### config.mk
export PLATFORM = asap7
export DESIGN_NAME = sc_serial_deserializer
export DESIGN_NICKNAME = d
export VERILOG_FILES = /design/src/rtl/sc_deser_pkg.sv /design/src/rtl/sc_deser_timeout_counter.sv /design/src/rtl/sc_serial_deserializer.sv
export SDC_FILE = /design/constraint.sdc
export NUM_CORES = 1
export LEC_CHECK = 0
export ABC_AREA = 1
export BUFFER_PORTS_ARGS = -buffer_cell BUFx2_ASAP7_75t_R
export CORE_ASPECT_RATIO = 1.1
export CORE_UTILIZATION = 43
export CORNER = TC
export DETAILED_ROUTE_END_ITERATION = 10
export PLACE_DENSITY = 0.72
export SKIP_LAST_GASP = 1
export SLEW_MARGIN = 20
export SYNTH_ARGS = -nofsm -noshare
export SYNTH_HDL_FRONTEND = slang
export SYNTH_SLANG_ARGS = --single-unit
### constraint.sdc
# times in ps, capacitances in fF
create_clock -name SC_DESER_CLOCK_50 -period 240 [get_ports SC_DESER_CLOCK_50]
set_clock_uncertainty 15 [all_clocks]
set_input_delay 12 -clock SC_DESER_CLOCK_50 [delete_from_list [all_inputs] [get_ports SC_DESER_CLOCK_50]]
set_output_delay 12 -clock SC_DESER_CLOCK_50 [all_outputs]
set_load 1 [all_outputs]
### src/rtl/sc_deser_pkg.sv
// Shared state encoding and sizing helper for the serial deserializer.
package sc_deser_pkg;

   localparam int STATE_W = 2;

   localparam logic [STATE_W-1:0] IDLE  = 2'd0;
   localparam logic [STATE_W-1:0] SHIFT = 2'd1;
   localparam logic [STATE_W-1:0] LOAD  = 2'd2;
   localparam logic [STATE_W-1:0] ABORT = 2'd3;

   typedef enum logic [STATE_W-1:0] {
      ST_IDLE  = IDLE,
      ST_SHIFT = SHIFT,
      ST_LOAD  = LOAD,
      ST_ABORT = ABORT
   } deser_state_e;

   // Bit counter must reach DATAWIDTH itself when a parity bit trails the word.
   function automatic int count_width(input int data_width);
      return $clog2(data_width + 1);
   endfunction

endpackage

### src/rtl/sc_deser_timeout_counter.sv
// Saturating idle-cycle counter; tc_o flags the cycle whose edge brings the
// count up to DESER_TIMEOUT.
module sc_deser_timeout_counter #(
   parameter int DESER_TIMEOUT    = 255,
   parameter int DESER_TIMERWIDTH = 8
) (
   input  logic clk_i,
   input  logic rst_i,
   input  logic clear_i,
   input  logic enable_i,
   output logic tc_o
);

   localparam logic [DESER_TIMERWIDTH-1:0] TC_MAX  = DESER_TIMERWIDTH'(DESER_TIMEOUT);
   localparam logic [DESER_TIMERWIDTH-1:0] TC_LAST = DESER_TIMERWIDTH'(DESER_TIMEOUT - 1);

   logic [DESER_TIMERWIDTH-1:0] count_q;
   logic [DESER_TIMERWIDTH-1:0] count_d;

   always_comb begin
      count_d = count_q;
      if (clear_i) begin
         count_d = '0;
      end else if (enable_i && (count_q != TC_MAX)) begin
         count_d = count_q + 1'b1;
      end
   end

   always_ff @(posedge clk_i or posedge rst_i) begin
      if (rst_i) begin
         count_q <= '0;
      end else begin
         count_q <= count_d;
      end
   end

   assign tc_o = enable_i && !clear_i && (count_q == TC_LAST);

endmodule

### src/rtl/sc_serial_deserializer.sv
// Serial-to-parallel word assembler with load/clear pulses for a downstream
// register. Define SC_DESER_PARITY_EN to append and check an even-parity bit.
//
// state  | meaning
// IDLE   | waiting for start; bit strobes ignored
// SHIFT  | collecting bits MSB-first, idle timer running between strobes
// LOAD   | one cycle: completed word on data bus, load pulse high
// ABORT  | one cycle: clear pulse high, frame error set
module sc_serial_deserializer
   import sc_deser_pkg::*;
#(
   parameter int DESER_DATAWIDTH  = 8,
   parameter int DESER_TIMEOUT    = 255,
   parameter int DESER_TIMERWIDTH = 8
) (
   input  logic                       SC_DESER_CLOCK_50,
   input  logic                       SC_DESER_RESET_InHigh,
   input  logic                       SC_DESER_start_In,
   input  logic                       SC_DESER_bit_In,
   input  logic                       SC_DESER_bitValid_In,
   output logic [DESER_DATAWIDTH-1:0] SC_DESER_data_OutBUS,
   output logic                       SC_DESER_load_Out,
   output logic                       SC_DESER_clear_Out,
   output logic                       SC_DESER_busy_Out,
   output logic                       SC_DESER_frameErr_Out
);

   localparam int CNT_W = count_width(DESER_DATAWIDTH);
`ifdef SC_DESER_PARITY_EN
   localparam int FRAME_BITS = DESER_DATAWIDTH + 1;
`else
   localparam int FRAME_BITS = DESER_DATAWIDTH;
`endif
   localparam logic [CNT_W-1:0] LAST_IDX = CNT_W'(FRAME_BITS - 1);

   deser_state_e               state_q;
   logic [DESER_DATAWIDTH-1:0] shreg_q;
   logic [CNT_W-1:0]           count_q;
   logic [DESER_DATAWIDTH-1:0] data_q;
   logic                       load_q;
   logic                       clear_q;
   logic                       busy_q;
   logic                       frame_err_q;

   logic timer_clear;
   logic timer_en;
   logic timer_tc;

   // A restart or a received bit zeroes the idle timer.
   assign timer_en    = (state_q == ST_SHIFT) && !SC_DESER_bitValid_In && !SC_DESER_start_In;
   assign timer_clear = (state_q != ST_SHIFT) || SC_DESER_bitValid_In || SC_DESER_start_In;

   sc_deser_timeout_counter #(
      .DESER_TIMEOUT    (DESER_TIMEOUT),
      .DESER_TIMERWIDTH (DESER_TIMERWIDTH)
   ) u_timeout (
      .clk_i    (SC_DESER_CLOCK_50),
      .rst_i    (SC_DESER_RESET_InHigh),
      .clear_i  (timer_clear),
      .enable_i (timer_en),
      .tc_o     (timer_tc)
   );

   always_ff @(posedge SC_DESER_CLOCK_50 or posedge SC_DESER_RESET_InHigh) begin
      if (SC_DESER_RESET_InHigh) begin
         state_q     <= ST_IDLE;
         shreg_q     <= '0;
         count_q     <= '0;
         data_q      <= '0;
         load_q      <= 1'b0;
         clear_q     <= 1'b0;
         busy_q      <= 1'b0;
         frame_err_q <= 1'b0;
      end else begin
         load_q  <= 1'b0;
         clear_q <= 1'b0;
         case (state_q)
            ST_IDLE: begin
               if (SC_DESER_start_In) begin
                  state_q     <= ST_SHIFT;
                  shreg_q     <= '0;
                  count_q     <= '0;
                  frame_err_q <= 1'b0;
                  busy_q      <= 1'b1;
               end
            end
            ST_SHIFT: begin
               if (SC_DESER_start_In) begin
                  shreg_q     <= '0;
                  count_q     <= '0;
                  frame_err_q <= 1'b1;
               end else if (SC_DESER_bitValid_In) begin
                  if (count_q == LAST_IDX) begin
                     count_q <= '0;
`ifdef SC_DESER_PARITY_EN
                     if ((^shreg_q) == SC_DESER_bit_In) begin
                        state_q <= ST_LOAD;
                        data_q  <= shreg_q;
                        load_q  <= 1'b1;
                     end else begin
                        state_q     <= ST_ABORT;
                        clear_q     <= 1'b1;
                        frame_err_q <= 1'b1;
                     end
`else
                     state_q <= ST_LOAD;
                     data_q  <= {shreg_q[DESER_DATAWIDTH-2:0], SC_DESER_bit_In};
                     load_q  <= 1'b1;
`endif
                  end else begin
                     shreg_q <= {shreg_q[DESER_DATAWIDTH-2:0], SC_DESER_bit_In};
                     count_q <= count_q + 1'b1;
                  end
               end else if (timer_tc) begin
                  state_q     <= ST_ABORT;
                  count_q     <= '0;
                  clear_q     <= 1'b1;
                  frame_err_q <= 1'b1;
               end
            end
            ST_LOAD, ST_ABORT: begin
               state_q <= ST_IDLE;
               busy_q  <= 1'b0;
            end
            default: begin
               state_q <= ST_IDLE;
               busy_q  <= 1'b0;
            end
         endcase
      end
   end

   assign SC_DESER_data_OutBUS  = data_q;
   assign SC_DESER_load_Out     = load_q;
   assign SC_DESER_clear_Out    = clear_q;
   assign SC_DESER_busy_Out     = busy_q;
   assign SC_DESER_frameErr_Out = frame_err_q;

endmodule

After elaboration in Yosys (flattened, before gate mapping) --
Index checks and enable logic that the tools add are counted.
Operators by class: add/subtract/negate cells 2, divide/modulo/power cells 0, $lt $le $gt $ge 0, reductions and logical operators 21, equality and inequality tests 16, multipliers 0, mux-type cells 34, bitwise logic cells 1, shift operators 0
Operators by type and width (count):
- 2-to-1 mux 7 bit | 4
- 2-to-1 mux 4 bit | 5
- 2-to-1 mux 8 bit | 2
- AND reduction 4 bit | 4
- inequality test 3 bit (second input constant) | 5
- one-hot mux 7 bit (2 select lines) | 1
- 2-to-1 mux 1 bit | 13
- 2-to-1 mux 2 bit | 5
- adder 8 x 1 -> 8 bit (second input constant) | 1
- equality test 8 bit (second input constant) | 1
- inequality test 8 bit (second input constant) | 1
- one-hot mux 4 bit (2 select lines) | 1
- one-hot mux 2 bit (3 select lines) | 1
- nonzero test 2 bit | 3
- logical AND 1 bit | 5
- adder 4 x 1 -> 4 bit (second input constant) | 1
- equality test 2 bit (second input constant) | 2
- equality test 4 x 3 -> 1 bit (second input constant) | 1
- inequality test 2 bit (second input constant) | 2
- inequality test 4 bit (second input constant) | 1
- one-hot mux 1 bit (2 select lines) | 2
- zero test 1 bit | 3
- inequality test 3 x 2 -> 1 bit (second input constant) | 1
- AND reduction 3 bit | 1
- other kinds (7) | 8
Storage, ports and cells: bits of input ports 5, output and inout port bits 12, logic and storage cells 83, memories kept 0, register bits after elaboration 33, RAM bits 0, memory bits (read-only) 0, bits in latches 0

Logic depth before layout (Yosys ltp) --
Gate-level depths: netlist of the first run.
depth in word-level cells 10, mapped depth 8

Hierarchy --
Synthesis of the first run repeated with hierarchy kept, for this count alone.
Unflattened totals: cell total of the unflattened synthesis 214, area total of the unflattened synthesis 31.026 um2
By module, submodules not included:
- sc_serial_deserializer | area an instance 23.138 um2, cells each 159, instances 1
- sc_deser_timeout_counter | area an instance 7.888 um2, cells each 55, instances 1

Worst setup path before layout of the first run --
No wires, ideal clock.
path type register to register, from register count_q[0], to register data_q[3] (netlist: SC_DESER_data_OutBUS[3]), setup slack -19.8 ps, required time 198.1 ps, data arrival time 217.9 ps, setup time 26.9 ps, cell stages (with the launch flop) 9, clock period less this slack 259.8 ps, cell sequence DFFASRHQNx1 > NOR2x1 > INVx1 > NOR2x1 > AND3x1 > BUFx6f > BUFx12f > NAND2x2 > OAI21x1
Between the ends: cells in the longest elaborated chain, start to end 2
Ends and longest elaborated chain:
- start: declaration | line sc_serial_deserializer.sv:38 | logic [CNT_W-1:0] count_q;
- start signal: assignment | line sc_serial_deserializer.sv:112 | count_q <= count_q + 1'b1;
- equality test 4 x 3 -> 1 bit | line sc_serial_deserializer.sv:93 | if (count_q == LAST_IDX) begin
- AND reduction 4 bit (no source line)
- end signal: assignment | line sc_serial_deserializer.sv:107 | data_q <= {shreg_q[DESER_DATAWIDTH-2:0], SC_DESER_bit_In};
- end: declaration | line sc_serial_deserializer.sv:39 | logic [DESER_DATAWIDTH-1:0] data_q;
Every way passes these cells. A chain may end at the register's enable or synchronous reset.

Final worst setup path of the first run --
from register count_q[0], to register shreg_q[1]
Between the ends: cells in the longest elaborated chain, start to end 3
Ends and longest elaborated chain:
- equality test 4 x 3 -> 1 bit | line sc_serial_deserializer.sv:93
- inequality test 3 bit (no source line)
- AND reduction 4 bit (no source line)
- end signal: assignment | line sc_serial_deserializer.sv:111 | shreg_q <= {shreg_q[DESER_DATAWIDTH-2:0], SC_DESER_bit_In};
- end: declaration | line sc_serial_deserializer.sv:37 | logic [DESER_DATAWIDTH-1:0] shreg_q;
Every way passes these cells.

==> impl_metrics.py, run 1 <==
metrics = {
    "outcome": {
        "status": "completed",
    },
    "worst_setup_path": {
        "worstPathCellList": "NOR2x1 -> INVx1 -> NOR2x1 -> AOI21x1 -> NAND2x2 -> NAND2x1 -> OAI21x1",
        "crit_fanout": 7,
        "cp.buffers_inverters": 1,
        "start_kind": "flop",
        "crit_required_ps": 257,
        "worstPathArrival_ps": 255,
        "slowest_delay_ps": 69,
        "slowest_stage": "DFFASRHQNx1",
        "crit_type": "reg -> reg",
        "cp-end-kind": "flop",
        "cpLargestDelayFamily": "simple AND/OR/NAND/NOR gates",
        "cp_common_cell": "NOR2x1",
    },
    "route": {
        "vias_per_cell": 5.00,
        "dr_total_vias": 1610,
        "drc": 0,
        "wl_per_cell_um": 1.19,
        "wirelength_um": 384,
        "first_pass_iters": 2,
        "drtAntennaViolNets": 0,
        "drtIter0Drc": 11,
    },
    "cts": {
        "cts.sinks": 33,
        "clock_latency_ps": 51,
        "cts-root-buf": "BUFx2",
        "h-tree-depth": 2,
        "clockBufferDepth": 2,
        "clk_pin_slew_worst_paths_ps": 31,
        "cts_tree": "done",
        "cts_buffers": 5,
    },
    "cells_and_area": {
        "final_cell_mix": "DFFASRHQNx1, TIEHIx1, INVx1, BUFx2",
        "num-nets-final": 268,
        "synthToLayoutAreaGrowth_pct": 35.6,
        "num-fill-cells": 315,
        "diodes": 0,
        "multiInputGateArea_um2": 11.2,
        "instances_no_fill": 322,
        "fin_util_pct": 60.2,
        "seq_area_um2": 12.5,
        "drive_gt1_share_pct": 36.7,
    },
    "yosys": {
        "synth_xor_area_share_pct": 2.53,
        "yosysTopAreaCell": "DFFASRHQNx1",
        "yosys-top-cells-area": "DFFASRHQNx1, OAI21x1, NAND2x1",
        "synth_cell_types": 24,
        "synthesis.instances": 172,
        "yosys_warnings": 1,
        "synthSimpleGateAreaFrac_pct": 21.1,
        "syn_avg_cell_area_um2": 0.147,
        "synth_adder_area_share_pct": 0,
        "yosysTopAreaCellShare_pct": 49.4,
        "seq_area_frac_synth_pct": 49.4,
        "synth_seq_cells": 33,
        "synth_compound_area_share_pct": 17.4,
        "synth_area_um2": 25.3,
        "synth_comb_area_leader": "simple AND/OR/NAND/NOR gates",
    },
    "placed_design": {
        "gp_congestion": 0.515,
        "dp_hpwl_um": 287,
        "dp_cells": 294,
        "portBuffers": 16,
    },
    "die": {
        "dieArea_um2": 93.6,
        "ioPinCount": 17,
        "die_h_um": 10.0,
        "rows": 29,
        "start_util_pct": 44.4,
        "fp.coreArea_um2": 57.1,
        "fp.dieW_um": 9.32,
    },
    "pwr": {
        "vdd_drop_max_v": 0.00301,
        "power.leakage_nw": 28.6,
        "p_per_area_mw_per_mm2": 12100,
        "p_total_uw": 415,
    },
    "timing": {
        "post-route-period-util_pct": 99.1,
        "drv_slew": 0,
        "fmax_ghz": 4.20,
        "max_slew_margin_pct": 61.5,
        "fin_tns_setup_ps": 0,
        "rsz0062_at_grt": "yes",
        "hold_viol": 0,
        "setup_viol": 0,
        "finalCriticalPeriod_ps": 238,
        "worstMarginPinSlew_ps": 123,
    },
    "worst_hold_path": {
        "hp-class": "in -> async",
    },
    "global_route": {
        "grt.m3_usage_pct": 12.0,
        "grt-ovfl-total": 0,
        "top_usage_layer": "M3",
        "grtUsagem2_pct": 11.2,
        "grt_first_pass_wirelength_um": 672,
        "grtUsagem4_pct": 2.31,
        "grt_pass1_vias": 1568,
        "track_usage_pct": 5.54,
        "grt_max_degree": 21,
    },
    "run": {
        "max_cap_viol_count": 0,
    },
}
-- final cells by class --
class / instances / share of cell area [%]
Tap cell: 58 / 4.92
Sequential cell: 33 / 36.4
Clock inverter: 1 / 0.212
Timing Repair Buffer: 57 / 15.3
Clock buffer: 7 / 1.78
Multi-Input combinational cell: 98 / 32.6
Inverter: 35 / 4.63
Tie cell: 33 / 4.20
-- registers in the layout, indices dropped and copies added (netlist names) --
register	cells
SC_DESER_data_OutBUS	8
SC_DESER_frameErr_Out	1
SC_DESER_busy_Out	1
count_q	4
shreg_q	7
SC_DESER_clear_Out	1
u_timeout.count_q	8
state_q	2
SC_DESER_load_Out	1
-- routing by layer --
layer	routed length, µm	vias up
M6	0	0
M2	142	894
M1	-	670
M4	24	10
M3	211	36
M5	6	0
M7	0	-
-- worst min-delay path: cells and delay by family --
kind	cells	cell delay, ps
buf+inv	4	97
-- logic make-up after synthesis --
| kind of cell | Yosys count |
|---|---|
| and+or+nand+nor | 55 |
| buffers and inverters | 40 |
| AOI/OAI and AO/OA | 39 |
| DFF | 33 |
| xor gates and xnor gates | 4 |
| other | 1 |
-- metrics by stage --
step / hold slack [ps] / instance area, µm² / setup WS, ps
floorplan: 1.29 / 26.7 / -19.8
global placement: 22.0 / 30.9 / -5.46
detailed placement: 22.2 / 30.9 / -10.1
CTS: 1.88 / 32.9 / -1.10
global route: 3.72 / 34.4 / -10.5
finish: 2.34 / 34.4 / 2.06
-- where the power goes --
| part | switching (mW) | internal (mW) | leakage [nW] |
|---|---|---|---|
| Combinational | 0.0913 | 0.0801 | 22.5 |
| Clock | 0.0536 | 0.0408 | 0.725 |
| Sequential | 0.0130 | 0.136 | 5.38 |
| Total | 0.158 | 0.257 | 28.6 |
-- cell usage after synthesis (all sizes together) --
cell and number:
NOR2 14, OAI21 22, XNOR2 2, OR3 1
BUF 5, OAI22 2, TIEHI 1, DFFASRHQN 33
OA21 3, INV 35, AND2 4, NOR3 2
NAND2 31, AOI21 7, AO21 5, XOR2 2
OR4 1, AND3 2
-- worst paths after layout --
check	startpoint	to	slack, ps	cells past startpoint
max in group asynchronous	SC_DESER_RESET_InHigh	count_q[2]$_DFFE_PP0P_	128	5
max reg2reg	count_q[0]$_DFFE_PP0P_	shreg_q[1]$_DFFE_PP0P_	2	7
min	SC_DESER_RESET_InHigh	SC_DESER_data_OutBUS[0]$_DFFE_PP0P_	2	4
min in group SC_DESER_CLOCK_50	SC_DESER_bitValid_In	state_q[0]$_DFFE_PP0P_	11	5
max	count_q[0]$_DFFE_PP0P_	shreg_q[1]$_DFFE_PP0P_	2	7
min reg2reg	shreg_q[1]$_DFFE_PP0P_	shreg_q[2]$_DFFE_PP0P_	36	1
-- what timing repair did --
action,CTS,global route
gates cloned,2,0
setup buffers,1,7
hold endpoints to repair,20,0
pin swaps,2,12
setup endpoints to repair,18,22
hold buffers,10,0
gates resized for setup,8,14
Power figures use the tool's default switching activity.
==> run 2, diff against run 1 <==
- CORE_UTILIZATION: 43 -> 50
- PLACE_DENSITY: 0.72 -> 0.8
==> impl_metrics.py, run 2 (synthesis gave the netlist of run 1 again) <==
metrics = {
    "timing": {
        "setup_viol": 14,
        "drv_slew": 0,
        "fin_tns_setup_ps": -49.2,
        "max_slew_margin_pct": 70.2,
        "hold_viol": 0,
        "finalCriticalPeriod_ps": 247,
        "whs_ps": 3.69,
        "post-route-period-util_pct": 103,
        "worstMarginPinSlew_ps": 95.3,
        "worst_slack_ps": -6.64,
        "fmax_ghz": 4.05,
        "rsz0062_at_grt": "yes",
    },
    "outcome": {
        "status": "finished with violations",
        "violations": "negative setup slack",
    },
    "worst_hold_path": {
        "hp-class": "in -> reg",
    },
    "pwr": {
        "p_per_area_mw_per_mm2": 12100,
        "switching_share_pct": 37.8,
        "intPower_uw": 245,
        "power_frac_seq_pct": 37.9,
        "p_clk_share_pct": 22.7,
        "combPwrFrac_pct": 39.3,
        "p_total_uw": 394,
        "switching_power_uw": 149,
        "vdd_drop_max_v": 0.00237,
        "power.leakage_nw": 25.8,
    },
    "cts": {
        "clk_pin_slew_worst_paths_ps": 29,
        "h-tree-depth": 2,
        "clock_latency_ps": 51,
        "cts-root-buf": "BUFx2",
        "cts_buffers": 5,
        "cts.sinks": 33,
        "cts_tree": "done",
        "clockBufferDepth": 2,
    },
    "run": {
        "max_cap_viol_count": 0,
    },
    "die": {
        "die_h_um": 9.46,
        "dieArea_um2": 83.1,
        "fp.dieW_um": 8.79,
        "start_util_pct": 51.5,
        "rows": 27,
        "ioPinCount": 17,
        "fp.coreArea_um2": 49.2,
    },
    "placed_design": {
        "portBuffers": 16,
        "dp_hpwl_um": 279,
        "dp_cells": 294,
        "place_ws_ps": -2.62,
        "gp_congestion": 0.491,
    },
    "route": {
        "drc": 0,
        "wl_m2_um": 134,
        "first_pass_iters": 2,
        "drtIter0Drc": 2,
        "dr_total_vias": 1634,
        "drtAntennaViolNets": 0,
        "wirelength_um": 367,
        "vias_per_cell": 5.20,
        "wl_m4_um": 29,
        "wl_per_cell_um": 1.17,
        "routed-wl-m3_um": 188,
    },
    "cells_and_area": {
        "instances_no_fill": 314,
        "synthToLayoutAreaGrowth_pct": 29.1,
        "num-nets-final": 265,
        "diodes": 0,
        "drive_gt1_share_pct": 31.2,
        "final_cell_mix": "DFFASRHQNx1, TIEHIx1, INVx1, BUFx2, NAND2x1",
    },
    "worst_setup_path": {
        "start_kind": "flop",
        "crit_fanout": 7,
        "cp-end-kind": "flop",
        "worstPathCellList": "BUFx3 -> AO21x1 -> AOI21x1 -> NAND2x2 -> NAND2x1 -> OAI21x1",
        "crit_type": "reg -> reg",
        "cp.buffers_inverters": 1,
        "slowest_delay_ps": 78,
        "slowest_stage": "DFFASRHQNx1",
        "crit_required_ps": 269,
        "worstPathArrival_ps": 276,
        "cpLargestDelayFamily": "flip-flops",
    },
    "global_route": {
        "grt_pass1_vias": 1520,
        "track_usage_pct": 6.09,
        "grt_first_pass_wirelength_um": 641,
        "grt_max_degree": 34,
        "grt-ovfl-total": 0,
    },
}
-- run 2: final timing paths --
| check | from | to | slack [ps] | cells after the start |
|---|---|---|---|---|
| worst min-delay path | SC_DESER_bitValid_In | state_q[0]$_DFFE_PP0P_ | 4 | 5 |
| max in group asynchronous | SC_DESER_RESET_InHigh | shreg_q[1]$_DFFE_PP0P_ | 169 | 5 |
| min in group asynchronous | SC_DESER_RESET_InHigh | SC_DESER_data_OutBUS[4]$_DFFE_PP0P_ | 10 | 5 |
| worst min register to register | shreg_q[1]$_DFFE_PP0P_ | shreg_q[2]$_DFFE_PP0P_ | 36 | 1 |
| worst max-delay path | state_q[0]$_DFFE_PP0P_ | shreg_q[6]$_DFFE_PP0P_ | -7 | 6 |
| worst max register to register | state_q[0]$_DFFE_PP0P_ | shreg_q[6]$_DFFE_PP0P_ | -7 | 6 |
-- run 2: what timing repair did --
item	in CTS	in global routing
setup buffers	1	2
resized for setup	2	0
pin swaps	8	6
hold buffers	10	0
hold endpoints to repair	41	0
endpoints found under the setup margin	13	23
-- run 2: worst reg2reg max path: stages (launching register included) --
cell and delay [ps]:
DFFASRHQNx1 78, BUFx3 29, AO21x1 27, AOI21x1 30, NAND2x2 25, NAND2x1 23
OAI21x1 13
-- run 2: metal layers --
metal	part of all wire, %	track usage [%]
M5	3.5	2.68
M3	51	12.3
M2	37	12.4
M6	0	0
M4	7.9	2.48
M7	0	0
-- run 2: per-stage QoR --
| stage | area [µm²] | util (%) |
|---|---|---|
| 2_1_floorplan | 26.7 | - |
| 3_3_place_gp | 31.0 | 63.0 |
| 3_5_place_dp | 31.0 | 63.0 |
| 4_1_cts | 32.5 | 66.1 |
| 5_1_grt | 32.7 | 66.5 |
| 6_report | 32.7 | 66.5 |
-- run 2: power groups by stage --
stage | logic, mW | clock network (mW) | registers, mW
floorplan | 0.103 | 0 | 0.156
global placement | 0.149 | 0 | 0.153
detailed placement | 0.150 | 0 | 0.154
CTS | 0.156 | 0.0915 | 0.150
global route | 0.163 | 0.0959 | 0.151
finish | 0.155 | 0.0897 | 0.150
-- run 2: layout make-up --
| type | count | area [µm²] |
|---|---|---|
| inverters | 35 | 1.59 |
| multi-input cells | 98 | 10.4 |
| flip-flops and latches | 33 | 12.5 |
| tie cells | 33 | 1.44 |
| clock buffers | 7 | 0.612 |
| well taps | 54 | 1.57 |
| repair buffers | 54 | 4.58 |
| fillers | 257 | 16.5 |
==> run 3, diff against run 2 <==
- REMOVE_ABC_BUFFERS: unset -> 1
==> impl_metrics.py, run 3 (synthesis gave the netlist of run 1 again) <==
metrics = {
    "outcome": {
        "status": "completed",
    },
    "die": {
        "dieArea_um2": 83.1,
        "rows": 27,
        "ioPinCount": 17,
        "start_util_pct": 51.5,
        "fp.dieW_um": 8.79,
        "die_h_um": 9.46,
        "fp.coreArea_um2": 49.2,
    },
    "cts": {
        "cts_tree": "done",
        "clock_latency_ps": 52,
        "h-tree-depth": 2,
        "cts_buffers": 5,
        "clockBufferDepth": 2,
        "clk_pin_slew_worst_paths_ps": 31,
        "cts.sinks": 33,
        "cts-root-buf": "BUFx2",
    },
    "worst_setup_path": {
        "rr_startpoint": "state_q[0]$_DFFE_PP0P_",
        "crit_fanout": 5,
        "worstPathArrival_ps": 257,
        "worstPathCellList": "INVx4 -> NAND2x2 -> NOR2x2 -> AND3x4 -> BUFx6f -> NAND2x1 -> OAI21x1",
        "crit_required_ps": 259,
        "rr_worst_depth": 7,
        "r2r_slack_ps": 2,
        "cp.buffers_inverters": 2,
        "crit_type": "reg -> reg",
        "cpLargestDelayFamily": "flip-flops",
        "cp-end-kind": "flop",
        "slowest_delay_ps": 82,
        "r2r_end": "SC_DESER_data_OutBUS[5]$_DFFE_PP0P_",
        "slowest_stage": "DFFASRHQNx1",
        "start_kind": "flop",
    },
    "route": {
        "wl_per_cell_um": 1.19,
        "wl_m2_um": 149,
        "first_pass_iters": 2,
        "vias_per_cell": 5.05,
        "wirelength_um": 380,
        "top_layer": "M5",
        "drtIter0Drc": 17,
        "dr_total_vias": 1606,
        "drc": 0,
        "routed-wl-m3_um": 191,
        "drtAntennaViolNets": 0,
        "wl_m4_um": 27,
    },
    "timing": {
        "max_slew_margin_pct": 69.7,
        "worst_slack_ps": 1.85,
        "rsz0062_at_grt": "yes",
        "setup_viol": 0,
        "finalCriticalPeriod_ps": 238,
        "drv_slew": 0,
        "fmax_ghz": 4.20,
        "whs_ps": 2.79,
        "worstMarginPinSlew_ps": 97.0,
        "hold_viol": 0,
        "post-route-period-util_pct": 99.2,
    },
    "placed_design": {
        "portBuffers": 16,
        "place_ws_ps": -8.42,
        "gp_congestion": 0.488,
        "dp_cells": 293,
        "dp_hpwl_um": 280,
    },
    "cells_and_area": {
        "drive_gt1_share_pct": 36.0,
        "diodes": 0,
        "final_cell_mix": "DFFASRHQNx1, TIEHIx1, INVx1, BUFx2, BUFx3",
        "fin_util_pct": 68.7,
        "num-nets-final": 268,
        "instances_no_fill": 318,
        "synthToLayoutAreaGrowth_pct": 33.5,
        "num-fill-cells": 239,
    },
    "global_route": {
        "grt-ovfl-total": 0,
        "grt_first_pass_wirelength_um": 669,
        "grt_max_degree": 34,
        "track_usage_pct": 6.34,
        "grt_pass1_vias": 1596,
    },
    "pwr": {
        "p_total_uw": 414,
        "power.leakage_nw": 27.5,
        "vdd_drop_max_v": 0.00292,
        "p_per_area_mw_per_mm2": 12200,
    },
    "worst_hold_path": {
        "hold_depth": 5,
        "whs_endpoint": "state_q[0]$_DFFE_PP0P_",
        "hp-class": "in -> reg",
        "worstHoldStart": "SC_DESER_bitValid_In",
    },
    "run": {
        "max_cap_viol_count": 0,
    },
}
## run 3: worst min-delay path: cells and delay by family
kind / cells / cell delay, ps
AND/OR/NAND/NOR: 1 / 10
AO/OA/AOI/OAI: 2 / 25
buffers and inverters: 2 / 40
## run 3: how the worst max path moves through the flow
stage | endpoint | cells after the start | slack (ps) | from
after floorplan | SC_DESER_data_OutBUS[0]$_DFFE_PP0P_ | 6 | -58 | count_q[0]$_DFFE_PP0P_
after global placement | SC_DESER_data_OutBUS[6]$_DFFE_PP0P_ | 7 | -4 | state_q[0]$_DFFE_PP0P_
after detailed placement | SC_DESER_data_OutBUS[6]$_DFFE_PP0P_ | 7 | -8 | state_q[0]$_DFFE_PP0P_
after CTS | SC_DESER_data_OutBUS[6]$_DFFE_PP0P_ | 7 | -0.4 | state_q[0]$_DFFE_PP0P_
after global routing | SC_DESER_data_OutBUS[5]$_DFFE_PP0P_ | 7 | -5 | state_q[0]$_DFFE_PP0P_
final | SC_DESER_data_OutBUS[5]$_DFFE_PP0P_ | 7 | 2 | state_q[0]$_DFFE_PP0P_
## run 3: area by class of cell
class	count	area (µm²)	area share (%)
Tie cell	33	1.44	4.27
Inverter	35	1.60	4.74
Sequential cell	33	12.5	37.0
Multi-Input combinational cell	98	11.0	32.6
Clock buffer	6	0.569	1.68
Timing Repair Buffer	57	4.96	14.7
Tap cell	54	1.57	4.66
Clock inverter	2	0.146	0.431
## run 3: metal layers
metal | vias to the layer above | track usage (%)
M7 | - | 0
M6 | 0 | 0
M5 | 0 | 2.36
M4 | 16 | 2.58
M3 | 55 | 12.3
M2 | 865 | 13.9
M1 | 670 | -
## run 3: what timing repair did
| action | CTS | global route |
|---|---|---|
| setup endpoints to repair | 14 | 26 |
| pin swaps | 1 | 10 |
| gates cloned | 1 | 0 |
| setup buffers | 0 | 6 |
| hold buffers | 10 | 0 |
| hold endpoints to repair | 41 | 0 |
| resized for setup | 7 | 8 |
## run 3: where the power goes
group          switching, mW  leakage (nW)  internal (mW)
Combinational         0.0909          21.3         0.0760
Clock                 0.0561         0.801         0.0420
Sequential            0.0123          5.38          0.136
Total                  0.159          27.5          0.254
## run 3: per-stage QoR
step | setup TNS, ps | instance area [µm²]
5_1_grt | -48.0 | 33.8
3_5_place_dp | -70.3 | 31.0
3_3_place_gp | -29.9 | 31.0
2_1_floorplan | -551 | 25.9
6_report | 0 | 33.8
4_1_cts | -0.647 | 33.0
